==> src/rtl/flash_read_ctrl_pkg.sv <==
// Shared definitions for the NOR flash read path: load opcodes, controller
// states and the read-array command word.
package flash_pkg;

   typedef enum logic [2:0] {
      OP_LB  = 3'd0,
      OP_LBU = 3'd1,
      OP_LH  = 3'd2,
      OP_LHU = 3'd3,
      OP_LW  = 3'd4
   } op_e;

   typedef enum logic [2:0] {
      S_IDLE,
      S_CMD_WE,
      S_CMD_HOLD,
      S_RD,
      S_GAP,
      S_DONE
   } state_e;

   localparam logic [15:0] FLASH_CMD_READ_ARRAY = 16'h00FF;

   // Encodings above LW have no meaning of their own and are folded onto LW.
   function automatic op_e norm_op(input logic [2:0] op);
      return (op > 3'd4) ? OP_LW : op_e'(op);
   endfunction

endpackage

==> src/rtl/flash_load_extend.sv <==
// Picks the byte or halfword out of the assembled {beat1, beat0} word and
// applies sign or zero extension for the load type.
module flash_load_extend
   import flash_pkg::*;
(
   input  logic [31:0] i_beats,
   input  op_e         i_op,
   input  logic        i_byte_sel,
   output logic [31:0] o_data
);

   logic [7:0] w_byte;

   always_comb begin
      w_byte = i_byte_sel ? i_beats[15:8] : i_beats[7:0];
      case (i_op)
         OP_LB:   o_data = {{24{w_byte[7]}}, w_byte};
         OP_LBU:  o_data = {24'd0, w_byte};
         OP_LH:   o_data = {{16{i_beats[15]}}, i_beats[15:0]};
         OP_LHU:  o_data = {16'd0, i_beats[15:0]};
         default: o_data = i_beats;
      endcase
   end

endmodule

==> src/rtl/flash_read_ctrl.sv <==
// Load controller for the 16-bit NOR flash: optional read-array command,
// one or two read beats, then a single-cycle completion strobe.
module flash_read_ctrl
   import flash_pkg::*;
#(
   parameter int          ADDR_W = 23,
   parameter int          RD_CYC = 4,
   parameter int          WE_CYC = 2,
   parameter logic [31:0] BASE   = 32'h8000_0000,
   parameter logic [31:0] SIZE   = 32'h0040_0000
)(
   input  logic              clk,
   input  logic              rst,
   input  logic              req_i,
   input  logic [31:0]       addr_i,
   input  logic [2:0]        op_i,
   input  logic              inval_i,
   output logic [31:0]       rdata_o,
   output logic              done_o,
   output logic              pause_o,
   output logic              err_o,
   output logic [ADDR_W-1:0] flash_a_o,
   output logic [15:0]       flash_d_o,
   output logic              flash_d_oe_o,
   input  logic [15:0]       flash_d_i,
   output logic              flash_ce_n_o,
   output logic              flash_we_n_o,
   output logic              flash_oe_n_o
);

   localparam int CNT_MAX = (RD_CYC > WE_CYC) ? RD_CYC : WE_CYC;
   localparam int CNT_W   = $clog2(CNT_MAX + 1);

   state_e            r_state, w_state_next;
   logic [CNT_W-1:0]  r_cnt, w_cnt_next;
   op_e               r_op;
   logic              r_byte_sel;
   logic [ADDR_W-1:0] r_hw_addr, w_hw_next;
   logic              r_beat, w_beat_next;
   logic [31:0]       r_data;
   logic              r_array_mode;
   logic              r_ce_n, r_we_n, r_oe_n, r_d_oe;
   logic [15:0]       r_d;
   logic [ADDR_W-1:0] r_a;

   logic [31:0]       w_offset;
   op_e               w_op;
   logic              w_misal, w_legal, w_accept, w_rd_last, w_bus_next;
   logic [31:0]       w_ext;

   assign w_offset  = addr_i - BASE;
   assign w_op      = norm_op(op_i);
   assign w_misal   = (((w_op == OP_LH) || (w_op == OP_LHU)) && addr_i[0]) ||
                      ((w_op == OP_LW) && (addr_i[1:0] != 2'b00));
   // Wrapping subtraction makes addresses below BASE look huge, so one compare covers both ends.
   assign w_legal   = !w_misal && (w_offset < SIZE);
   assign w_accept  = (r_state == S_IDLE) && req_i && w_legal;
   assign w_rd_last = (r_cnt == CNT_W'(RD_CYC - 1));

   always_comb begin
      w_state_next = r_state;
      w_cnt_next   = '0;
      w_hw_next    = r_hw_addr;
      w_beat_next  = r_beat;
      case (r_state)
         S_IDLE: begin
            if (w_accept) begin
               w_state_next = r_array_mode ? S_RD : S_CMD_WE;
               w_hw_next    = w_offset[ADDR_W:1];
               w_beat_next  = 1'b0;
            end
         end
         S_CMD_WE: begin
            if (r_cnt == CNT_W'(WE_CYC - 1)) w_state_next = S_CMD_HOLD;
            else                             w_cnt_next   = r_cnt + 1'b1;
         end
         S_CMD_HOLD: w_state_next = S_RD;
         S_RD: begin
            if (w_rd_last) w_state_next = ((r_op == OP_LW) && !r_beat) ? S_GAP : S_DONE;
            else           w_cnt_next   = r_cnt + 1'b1;
         end
         S_GAP: begin
            w_state_next = S_RD;
            w_beat_next  = 1'b1;
         end
         default: w_state_next = S_IDLE;
      endcase
   end

   assign w_bus_next = (w_state_next == S_CMD_WE) || (w_state_next == S_CMD_HOLD) ||
                       (w_state_next == S_RD)     || (w_state_next == S_GAP);

   always_ff @(posedge clk) begin
      if (rst) begin
         r_state      <= S_IDLE;
         r_cnt        <= '0;
         r_op         <= OP_LW;
         r_byte_sel   <= 1'b0;
         r_hw_addr    <= '0;
         r_beat       <= 1'b0;
         r_data       <= '0;
         r_array_mode <= 1'b0;
         r_ce_n       <= 1'b1;
         r_we_n       <= 1'b1;
         r_oe_n       <= 1'b1;
         r_d_oe       <= 1'b0;
         r_d          <= '0;
         r_a          <= '0;
      end else begin
         r_state   <= w_state_next;
         r_cnt     <= w_cnt_next;
         r_hw_addr <= w_hw_next;
         r_beat    <= w_beat_next;
         if (w_accept) begin
            r_op       <= w_op;
            r_byte_sel <= addr_i[0];
         end
         if ((r_state == S_RD) && w_rd_last) begin
            if (r_beat) r_data[31:16] <= flash_d_i;
            else        r_data[15:0]  <= flash_d_i;
         end
         // An invalidate wins over a command finishing in the same cycle.
         if (inval_i)                     r_array_mode <= 1'b0;
         else if (r_state == S_CMD_HOLD)  r_array_mode <= 1'b1;
         // Pins are registered from the next state so they switch cleanly on state entry.
         r_ce_n <= !w_bus_next;
         r_we_n <= (w_state_next != S_CMD_WE);
         r_oe_n <= (w_state_next != S_RD);
         r_d_oe <= (w_state_next == S_CMD_WE) || (w_state_next == S_CMD_HOLD);
         r_d    <= ((w_state_next == S_CMD_WE) || (w_state_next == S_CMD_HOLD)) ?
                   FLASH_CMD_READ_ARRAY : 16'h0000;
         r_a    <= w_bus_next ? {w_hw_next[ADDR_W-1:1], w_hw_next[0] | w_beat_next} : '0;
      end
   end

   flash_load_extend u_extend (
      .i_beats    (r_data),
      .i_op       (r_op),
      .i_byte_sel (r_byte_sel),
      .o_data     (w_ext)
   );

   assign done_o       = (r_state == S_DONE);
   assign rdata_o      = done_o ? w_ext : 32'd0;
   assign err_o        = (r_state == S_IDLE) && req_i && !w_legal;
   assign pause_o      = w_accept || (r_state == S_CMD_WE) || (r_state == S_CMD_HOLD) ||
                         (r_state == S_RD) || (r_state == S_GAP);
   assign flash_a_o    = r_a;
   assign flash_d_o    = r_d;
   assign flash_d_oe_o = r_d_oe;
   assign flash_ce_n_o = r_ce_n;
   assign flash_we_n_o = r_we_n;
   assign flash_oe_n_o = r_oe_n;

endmodule

==> config.mk <==
export PLATFORM = ihp-sg13g2
export DESIGN_NAME = flash_read_ctrl
export DESIGN_NICKNAME = d
export VERILOG_FILES = /design/src/rtl/flash_read_ctrl_pkg.sv /design/src/rtl/flash_load_extend.sv /design/src/rtl/flash_read_ctrl.sv
export SDC_FILE = /design/constraint.sdc
export NUM_CORES = 1
export LEC_CHECK = 0
export BUFFER_PORTS_ARGS = -buffer_cell sg13g2_buf_2
export CELL_PAD_IN_SITES_DETAIL_PLACEMENT = 1
export CELL_PAD_IN_SITES_GLOBAL_PLACEMENT = 1
export CORE_ASPECT_RATIO = 1.4
export CORE_MARGIN = 20
export CORE_UTILIZATION = 46
export DETAILED_ROUTE_END_ITERATION = 8
export GPL_TIMING_DRIVEN = 1
export PLACE_DENSITY_LB_ADDON = 0.15
export REMOVE_ABC_BUFFERS = 1
export SLEW_MARGIN = 20
export SYNTH_ARGS = -nofsm -noshare
export SYNTH_HDL_FRONTEND = slang
export SYNTH_HIERARCHICAL = 1
export SYNTH_SLANG_ARGS = --single-unit
==> constraint.sdc <==
create_clock -name clk -period 3.1 [get_ports clk]
set_clock_uncertainty 0.05 [all_clocks]
set_input_delay 0.465 -clock clk [delete_from_list [all_inputs] [get_ports clk]]
set_output_delay 0.465 -clock clk [all_outputs]
set_load 0.05 [all_outputs]
==> results of run 1 <==
==> synthesized netlist by cell type, drive strengths merged (2+ instances only) <==
master  count  share of area
inv         9         0.0058
nor4        5         0.0077
a22oi       2         0.0025
a21o        8          0.012
nand3       4         0.0043
nand2      89          0.081
nor2b      44          0.047
a21oi      46          0.055
mux2       31          0.066
buf        51          0.060
nor2       18          0.015
o21ai      23          0.025
nand3b      3         0.0045
and2       36          0.038
or2         8         0.0087
nand2b     11          0.012
nor3        3         0.0041
dfrbpq     94           0.54
==> placed cells by master (no fill, tap or decap), drive strengths merged, types with 11 or more instances in the layout <==
cell	instances
a21oi	46
and2	36
buf	182
dfrbpq	94
inv	11
mux2	31
nand2	89
nand2b	11
nor2	18
nor2b	44
o21ai	23
tiehi	94
==> cells by family (layout without fill, tap and decap cells) <==
| kind of cell | after synthesis | after routing | synth area share |
|---|---|---|---|
| AO/OA/AOI/OAI | 80 | 80 | 0.0961 |
| flip-flops | 94 | 94 | 0.541 |
| other | 2 | 102 | 0.00171 |
| multiplexers | 31 | 31 | 0.0661 |
| buffers and inverters | 60 | 193 | 0.0657 |
| XOR/XNOR | 1 | 1 | 0.00171 |
| AND/OR/NAND/NOR | 224 | 224 | 0.228 |
==> routing by layer <==
| metal | GRT usage | vias up | part of all wire |
|---|---|---|---|
| Metal5 | 0 | - | 0 |
| Metal4 | 0 | 0 | 0.014 |
| Metal3 | 0.127 | 41 | 0.43 |
| Metal2 | 0.218 | 1650 | 0.56 |
| Metal1 | - | 2031 | - |
==> worst max-delay path: stages (launching register included) <==
cell and delay (ps):
dfrbpq_1 220, inv_1 130, and3_1 250, buf_1 150, buf_1 120, buf_1 150, and2_1 130, buf_2 150
==> flip-flops by register name, summed over array words and instances (netlist names) <==
signal	flops
r_beat	1
flash_ce_n_o	1
r_data	32
r_byte_sel	1
r_op	3
r_hw_addr	23
flash_oe_n_o	1
r_array_mode	1
flash_we_n_o	1
flash_a_o	23
r_state	3
flash_d_o	1
r_cnt	3
==> through the flow <==
step / hold WS [ps] / total power [mW] / util / worst slack (ps)
floorplan: 206 / 1.67 / - / 1010
global placement: 235 / 1.71 / 0.571 / 1200
detailed placement: 232 / 1.71 / 0.571 / 1140
CTS: 239 / 2.86 / 0.614 / 937
global route: 236 / 2.91 / 0.614 / 774
finish: 238 / 2.83 / 0.614 / 978
==> power by group through the flow <==
stage               registers [mW]  logic [mW]  clock network [mW]
finish                        1.63      0.0684                1.13
global route                  1.63      0.0757                1.20
detailed placement            1.65      0.0650                   0
CTS                           1.63      0.0651                1.16
floorplan                     1.65      0.0248                   0
global placement              1.65      0.0644                   0
==> path summary, 6_finish.rpt <==
check                           cells past startpoint             to
worst max register to register                      9   r_hw_addr[4]
worst min-delay path                                2  r_hw_addr[21]
worst max-delay path                                7     rdata_o[8]
worst min register to register                      2  r_hw_addr[21]
==> area by class of cell <==
cell class                 count  area (µm²)
multi-input combinational    336        3330
sequential                    94        4600
fill                        1207        6870
clock buffer                  17         749
inverter                       9        49.0
timing repair buffer         165        1420
tie                          102         740
clock inverter                 2        10.9
==> out/metrics.yaml, run 1 <==
global_route:
  grt_max_degree: 17
  track_usage: 0.0835
  grt_overflow_total: 0
  grt_pass1_wl_um: 28600
  antenna_found_initial: 0
  grt_pass1_vias: 4094
clock_network:
  cts-resized-gates: 0
  cts_tree: "built"
  htreeDepth: 4
  cts_buffers: 17
  cts-root-buf: "buf_8"
  holdBufCountCts: 0
  postCtsSetupRepairBufs: 0
  path_clk_slew_ps: 30
  cts.sinks: 94
  clock_latency_ps: 300
  cts_buffer_depth: 2
finish:
  area_delta_synth_final_pct: 28.2
  final_area_um2: 10900
  finalNetCount: 780
  n_antenna_cell: 0
  layout.cells.non_filler: 725
  drive_gt1_frac: 0.230
timing:
  setup_violations: 0
  slew_viol_final: 0
  drv_fanout: 1
  rsz0062_at_grt: "no"
  relSlewSlack: 0.861
  finalCritPeriodShare: 0.685
  totalNegativeSetupSlack_ps: 0
  period_minus_slack_ps: 2120
  worst_pin_slew_ps: 349
  fmax_mhz: 471
  final-hold-violation-count: 0
critical_path:
  crit_path_max_fanout: 8
  cp-end-kind: "output pin"
  r2r_start: "r_state[2]"
  r2r_slack_ps: 1330
  crit_arrival_ps: 1610
  cp.required_ps: 2580
  critPathKind: "reg2out"
  start_kind: "flip-flop"
  crit_path_start: "r_state[1]"
power:
  power.internal_mw: 2.43
  clkPwrFrac: 0.399
  switchingPower_uw: 406
  vdd_drop_max_mv: 11.9
  power.density_nw_per_um2: 260
  comb_power_share: 0.024
  sw_frac_of_total: 0.143
  seqPwrFrac: 0.576
  p_leak_nw: 415
floorplanning:
  start_util: 0.479
  die_w_um: 155
  die_h_um: 201
  io-pin-count: 133
  coreArea_um2: 17800
  tapCellCount: 0
  num_rows: 41
  die-area_um2: 31100
detailed_routing:
  drtIter0Drc: 151
  drt-pass1-iter-count: 4
  vias: 3722
  metal3_length_um: 8020
  drt_wl_total_um: 18600
  wl_per_cell_um: 25.7
  metal2_length_um: 10300
  dr_wl_metal4_um: 266
  post_drt_via_cell_ratio: 5.13
  route.detailed.drc: 0
  ant_nets: 0
run_status:
  violations: "fanout limit"
  status: "complete, but fails checks"
synth:
  syn-mean-instance-area_um2: 17.3
  ys.flop_type: "dfrbpq_1"
  ys_seq_area_frac: 0.541
  ys_types: 35
  ys_ff_latch: 94
  ys_warn_count: 4
  netlist_instances: 492
  netlist_area_um2: 8510
worst_hold_path:
  hp-start: "r_hw_addr[21]"
  hold_class: "reg2reg"
placement:
  dp.cells: 706
  numPortBuffers: 124
  dpl_cell_area_um2: 10100
  routabilityCongestion: 0.614
  hpwl_um: 15400
job:
  max_cap_violations: 0
Power figures use the tool's default switching activity.
==> run 2: changes to the inputs <==
--- a/config.mk
+++ b/config.mk
@@ -10,7 +10,7 @@
 export CELL_PAD_IN_SITES_GLOBAL_PLACEMENT = 1
 export CORE_ASPECT_RATIO = 1.4
 export CORE_MARGIN = 20
-export CORE_UTILIZATION = 46
+export CORE_UTILIZATION = 42
 export DETAILED_ROUTE_END_ITERATION = 8
 export GPL_TIMING_DRIVEN = 1
 export PLACE_DENSITY_LB_ADDON = 0.15
==> constraint.sdc (replaced) <==
create_clock -name clk -period 2 [get_ports clk]
set_clock_uncertainty 0.05 [all_clocks]
set_input_delay 0.3 -clock clk [delete_from_list [all_inputs] [get_ports clk]]
set_output_delay 0.3 -clock clk [all_outputs]
set_load 0.05 [all_outputs]
==> run 2 against run 1 <==
Net effect: the run still ends with fanout limit unresolved; non-clock buffer count grew 3; routed wire length grew 0.17%; global-route usage shrank 0.68 points; worst setup slack lost 790 ps; first-iteration DRC count shrank 7.9%; sequential power grew 55%.
==> out/metrics.yaml, run 2 (synthesis results as in run 1) <==
run_status:
  status: "complete, but fails checks"
  violations: "fanout limit"
global_route:
  grt_pass1_wl_um: 28500  # -0.18%
  grt_overflow_total: 0  # unchanged
  track_usage: 0.0767  # -0.00680
  antenna_found_initial: 0  # unchanged
  grt_max_degree: 17  # unchanged
  grt_pass1_vias: 4028  # -1.6%
detailed_routing:
  drt-pass1-iter-count: 4  # unchanged
  wl_per_cell_um: 25.6  # -0.25%
  drt_wl_total_um: 18600  # +0.17%
  ant_nets: 0  # unchanged
  drtIter0Drc: 139  # -7.9%
  post_drt_via_cell_ratio: 5.09  # -0.87%
  route.detailed.drc: 0  # unchanged
  vias: 3705  # -0.46%
clock_network:
  cts_buffers: 17  # unchanged
  path_clk_slew_ps: 30  # about the same
  cts.sinks: 94  # unchanged
  cts_buffer_depth: 2  # unchanged
  htreeDepth: 4  # unchanged
  clock_latency_ps: 290  # about the same
  cts_tree: "built"
  cts-resized-gates: 0  # unchanged
  cts-root-buf: "buf_8"
  holdBufCountCts: 0  # unchanged
  postCtsSetupRepairBufs: 0  # unchanged
placement:
  numPortBuffers: 124  # unchanged
  hpwl_um: 15300  # -0.92%
  routabilityCongestion: 0.576  # -6.2%
timing:
  slew_viol_final: 0  # unchanged
  final-hold-violation-count: 0  # unchanged
  drv_fanout: 1  # unchanged
  finalCritPeriodShare: 0.908
  period_minus_slack_ps: 1820
  relSlewSlack: 0.879  # +0.0183
  fmax_mhz: 551
  totalNegativeSetupSlack_ps: 0  # unchanged
  rsz0062_at_grt: "no"
  worst_pin_slew_ps: 303  # -45.8 ps
  setup_violations: 0  # unchanged
worst_hold_path:
  hold_class: "in2reg"
  holdPathStages: 3  # +1
finish:
  n_antenna_cell: 0  # unchanged
  largest_register_ffs: 32  # unchanged
  fillCellCount: 1325  # +9.8%
  post-route-util: 0.562  # -0.0518
  final_common_cell: "buf_2"
  finalNetCount: 783  # +0.38%
  largest_register: "r_data"
  drive_gt1_frac: 0.235  # +0.00455
  area_delta_synth_final_pct: 28.8
  final_cell_mix: "buf_2 (126), dfrbpq_1 (94), tiehi (94)"
floorplanning:
  coreArea_um2: 19500  # +9.7%
  num_rows: 43  # +4.9%
  start_util: 0.436  # -0.0424
  die_h_um: 208  # +3.7%
  die-area_um2: 33400  # +7.3%
  die_w_um: 160  # +3.5%
  tapCellCount: 0  # unchanged
  io-pin-count: 133  # unchanged
job:
  max_cap_violations: 0  # unchanged
critical_path:
  cp.required_ps: 1650  # -930 ps
  crit_path_max_fanout: 8  # unchanged
  critPathKind: "reg2out"
  reg2regPathDepth: 6  # -3
  start_kind: "flip-flop"
  cp-end-kind: "output pin"
  crit_arrival_ps: 1470  # -140 ps
power:
  total_power_mw: 4.38  # +55%
  vdd_drop_max_mv: 10.7  # -11%
  power.density_nw_per_um2: 400  # +54%
  p_leak_nw: 524  # +26%
run 2: cell types whose count changed in the layout (fill, tap and decap cells not counted):
cell | before | now
buf_4 | 0 | 1
buf_1 | 41 | 40
buf_2 | 124 | 126
buf_8 | 1 | 2
run 2: where the power goes:
group	switching (mW)	internal, mW
registers	0.0000382	2.53
clock network	0.546	1.20
logic	0.0728	0.0331
total	0.619	3.76
run 2: worst paths after layout:
kind	slack, ps	endpoint	startpoint
setup reg to reg	450	r_data[1]	r_state[0]
hold reg to reg	230	r_hw_addr[22]	r_hw_addr[22]
setup / recovery	180	rdata_o[10]	r_state[1]
hold / removal	130	r_array_mode	inval_i
run 2: area by class of cell:
type / instances / area [µm²] / share of cell area
clock inverter: 2 / 10.9 / 0.000993
timing repair buffer: 168 / 1470 / 0.134
clock buffer: 17 / 749 / 0.0684
multi-input combinational: 336 / 3330 / 0.304
inverter: 9 / 49.0 / 0.00447
tie: 102 / 740 / 0.0675
sequential: 94 / 4600 / 0.420
run 2: stage by stage:
| step | instance area [µm²] | std cells | hold slack (ps) | setup slack, ps |
|---|---|---|---|---|
| final | 11000 | 728 | 132 | 184 |
| after CTS | 11000 | 728 | 115 | 156 |
| after detailed placement | 10200 | 709 | 223 | 332 |
| after global routing | 11000 | 728 | 112 | 48.0 |
| after global placement | 10200 | 708 | 218 | 397 |
| after floorplan | 8730 | 541 | 206 | 77.3 |
run 2: per-layer routing:
layer,GRT usage,wire length [µm],vias to the layer above
Metal1,-,-,2030
Metal4,0,77,0
Metal2,0.202,10600,1660
Metal3,0.116,8000,15
Metal5,0,0,-
run 2: critical path, cell delays in order (launching register included):
cell and delay (ps):
dfrbpq_1 220, inv_1 140, and3_1 270, buf_1 140
buf_1 150, and2_1 120, buf_2 140
==> run 3: changes to the inputs <==
--- a/config.mk
+++ b/config.mk
@@ -5,13 +5,16 @@
 export SDC_FILE = /design/constraint.sdc
 export NUM_CORES = 1
 export LEC_CHECK = 0
+export ABC_AREA = 1
 export BUFFER_PORTS_ARGS = -buffer_cell sg13g2_buf_2
+export CAP_MARGIN = 20
 export CELL_PAD_IN_SITES_DETAIL_PLACEMENT = 1
 export CELL_PAD_IN_SITES_GLOBAL_PLACEMENT = 1
 export CORE_ASPECT_RATIO = 1.4
 export CORE_MARGIN = 20
 export CORE_UTILIZATION = 42
 export DETAILED_ROUTE_END_ITERATION = 8
+export GPL_ROUTABILITY_DRIVEN = 0
 export GPL_TIMING_DRIVEN = 1
 export PLACE_DENSITY_LB_ADDON = 0.15
 export REMOVE_ABC_BUFFERS = 1
==> run 3 against run 2 <==
Net effect: the flow still finishes with violations (fanout limit); sequential share of layout area shrank 0.61 points; synthesized cell count increased by 11%; non-clock buffer count is 15 higher.
==> out/metrics.yaml, run 3 <==
synth:
  ys_seq_area_frac: 0.538  # -0.00276
  synth_top_area_frac: 0.538  # -0.00276
  yosys.cell_count.top_type: "dfrbpq_1"
  synth_top_area_cell: "dfrbpq_1"
  syn-mean-instance-area_um2: 15.6  # -9.6%
  ys_ff_latch: 94  # unchanged
  ys_warn_count: 4  # unchanged
  ys.flop_type: "dfrbpq_1"
  ys_types: 27  # -23%
  netlist_area_um2: 8550  # +0.51%
  synth_common_cells: "dfrbpq_1 (94), o21ai_1 (71), inv_1 (59)"
  netlist_instances: 547  # +11%
  synthTopCellsByArea: "dfrbpq_1 (54%), o21ai_1 (7.5%), nand2_1 (4.1%)"
floorplanning:
  tapCellCount: 0  # unchanged
  num_rows: 43  # unchanged
  start_util: 0.439  # +0.00223
  die_h_um: 209  # +0.21%
  io-pin-count: 133  # unchanged
  coreArea_um2: 19500  # unchanged
  die_w_um: 161  # +0.19%
  die-area_um2: 33500  # +0.40%
critical_path:
  crit_path_start: "r_state[0]"
  r2r_start: "r_cnt[0]"
  crit_chain: "inv_1 -> nor3_1 -> inv_2 -> buf_1 -> buf_1 -> nor2b_1 -> buf_2"
  cp_slowest_stage_delay_ps: 250  # -20 ps
  reg2reg_to: "flash_a_o[20]"
  crit_path_max_fanout: 8  # unchanged
  cp_top_family: "buffers and inverters"
  worstSetupPathDepth: 7  # +1
  crit_path_end: "rdata_o[23]"
  crit_top_cell: "buf_1"
  cp-end-kind: "output pin"
  cp.required_ps: 1650  # about the same
  crit_arrival_ps: 1500  # +30 ps
  reg2regPathDepth: 10  # +4
  critPathKind: "reg2out"
  cp_slowest_cell: "dfrbpq_1"
  r2r_slack_ps: 440  # about the same
  path_buf_inv: 5  # +1
  start_kind: "flip-flop"
worst_hold_path:
  hold_class: "in2reg"
detailed_routing:
  route.detailed.drc: 0  # unchanged
  drt-pass1-iter-count: 4  # unchanged
  vias: 3960  # +6.9%
  wl_per_cell_um: 23.6  # -7.7%
  post_drt_via_cell_ratio: 4.97  # -2.4%
  drtIter0Drc: 173  # +24%
  ant_nets: 0  # unchanged
  drt_wl_total_um: 18800  # +1.0%
finish:
  multi_input_area_um2: 3110  # -6.8%
  final_common_cell: "buf_2"
  fillCellCount: 1397  # +5.4%
  drive_gt1_frac: 0.228  # -0.00653
  largest_register: "r_data"
  final_cell_mix: "buf_2 (125), dfrbpq_1 (94), tiehi (94)"
  area_delta_synth_final_pct: 30.0
  finalNetCount: 852  # +8.8%
  regArea_um2: 4600  # unchanged
  n_antenna_cell: 0  # unchanged
  largest_register_ffs: 32  # unchanged
clock_network:
  cts.sinks: 94  # unchanged
  cts_buffers: 17  # unchanged
  path_clk_slew_ps: 30  # about the same
  clock_latency_ps: 300  # about the same
  cts_buffer_depth: 2  # unchanged
  cts_tree: "built"
  htreeDepth: 4  # unchanged
  cts-root-buf: "buf_8"
timing:
  rsz0062_at_grt: "no"
  fmax_mhz: 540  # -1.9%
  worst_pin_slew_ps: 252  # -50.9 ps
  timing.hold.ws_ps: 70.4  # -61.6 ps
  period_minus_slack_ps: 1850  # +34.4 ps
  drv_fanout: 1  # unchanged
  slew_viol_final: 0  # unchanged
  totalNegativeSetupSlack_ps: 0  # unchanged
  relSlewSlack: 0.900  # +0.0203
  final-hold-violation-count: 0  # unchanged
  setup_violations: 0  # unchanged
  finalCritPeriodShare: 0.925  # +0.0172
placement:
  hpwl_um: 15300  # +0.29%
  numPortBuffers: 124  # unchanged
run_status:
  violations: "fanout limit"
  status: "complete, but fails checks"
global_route:
  track_usage: 0.0762  # -0.000413
  grt_pass1_wl_um: 28800  # +1.1%
  grt_pass1_vias: 4224  # +4.9%
  grt_overflow_total: 0  # unchanged
  antenna_found_initial: 0  # unchanged
  grt_max_degree: 17  # unchanged
power:
  p_leak_nw: 503  # -4.1%
  vdd_drop_max_mv: 13.3  # +25%
  total_power_mw: 4.42  # +0.92%
  power.density_nw_per_um2: 398  # -0.55%
job:
  max_cap_violations: 0  # unchanged
-- run 3: cells by family (layout without fill, tap and decap cells) --
group | count (synthesis) | in the layout | synth area share
muxes | 2 | 2 | 0.00424
AOI/OAI and AO/OA | 110 | 110 | 0.117
other | 2 | 102 | 0.00170
and+or+nand+nor | 225 | 225 | 0.242
DFF | 94 | 94 | 0.538
buffers and inverters | 114 | 264 | 0.0967
-- run 3: worst min path at each step --
stage | from | end | slack, ps | cells after the start
2_1_floorplan | r_hw_addr[22] | r_hw_addr[22] | 210 | 2
3_3_place_gp | r_hw_addr[22] | r_hw_addr[22] | 220 | 2
3_5_place_dp | r_hw_addr[22] | r_hw_addr[22] | 230 | 2
4_1_cts | inval_i | r_array_mode | 50 | 2
5_1_grt | inval_i | r_array_mode | 50 | 2
6_report | inval_i | r_array_mode | 70 | 2
-- run 3: layout make-up --
| cell class | count | share of cell area |
|---|---|---|
| clock inverters | 2 | 0.000979 |
| tie cells | 102 | 0.0666 |
| multi-input cells | 337 | 0.279 |
| repair buffers | 183 | 0.140 |
| inverters | 62 | 0.0310 |
| flip-flops and latches | 94 | 0.414 |
| clock buffers | 17 | 0.0674 |
-- run 3: worst reg2reg max path: stages (launching register included) --
cell      delay [ps]
dfrbpq_1         220
nand3_1          160
nand2_2           80
nand2_2           70
nor2_2            80
nand3_1          140
nand2_1           70
nand2_2           60
nor2_2           150
buf_1            270
nor3_2            70
-- run 3: per-stage QoR --
step	cells	setup WS [ps]	utilization	cell area (µm²)
after floorplan	595	-195	-	8800
after global placement	772	377	0.528	10300
after detailed placement	772	331	0.528	10300
after CTS	794	48.4	0.569	11100
after global routing	797	5.36	0.570	11100
final	797	150	0.570	11100
-- run 3: routing by layer --
| metal | share of wire | global-route usage | routed length [µm] | up-vias |
|---|---|---|---|---|
| Metal1 | - | - | - | 2220 |
| Metal2 | 0.57 | 0.203 | 10800 | 1700 |
| Metal3 | 0.42 | 0.112 | 7850 | 40 |
| Metal4 | 0.011 | 0 | 205 | 0 |
| Metal5 | 0 | 0 | 0 | - |
-- run 3: power by group --
part | internal [mW] | switching, mW
Clock | 1.20 | 0.566
Combinational | 0.0383 | 0.0867
Sequential | 2.53 | 0.0000563
Total | 3.77 | 0.653
-- run 3: what timing repair did --
action	4_1_cts	5_1_grt
endpoints found under the hold margin	0	0
endpoints found under the setup margin	1	2
gates cloned	0	0
setup buffers	3	3
pin swaps	0	0
hold buffers	0	0
gates resized for setup	0	1
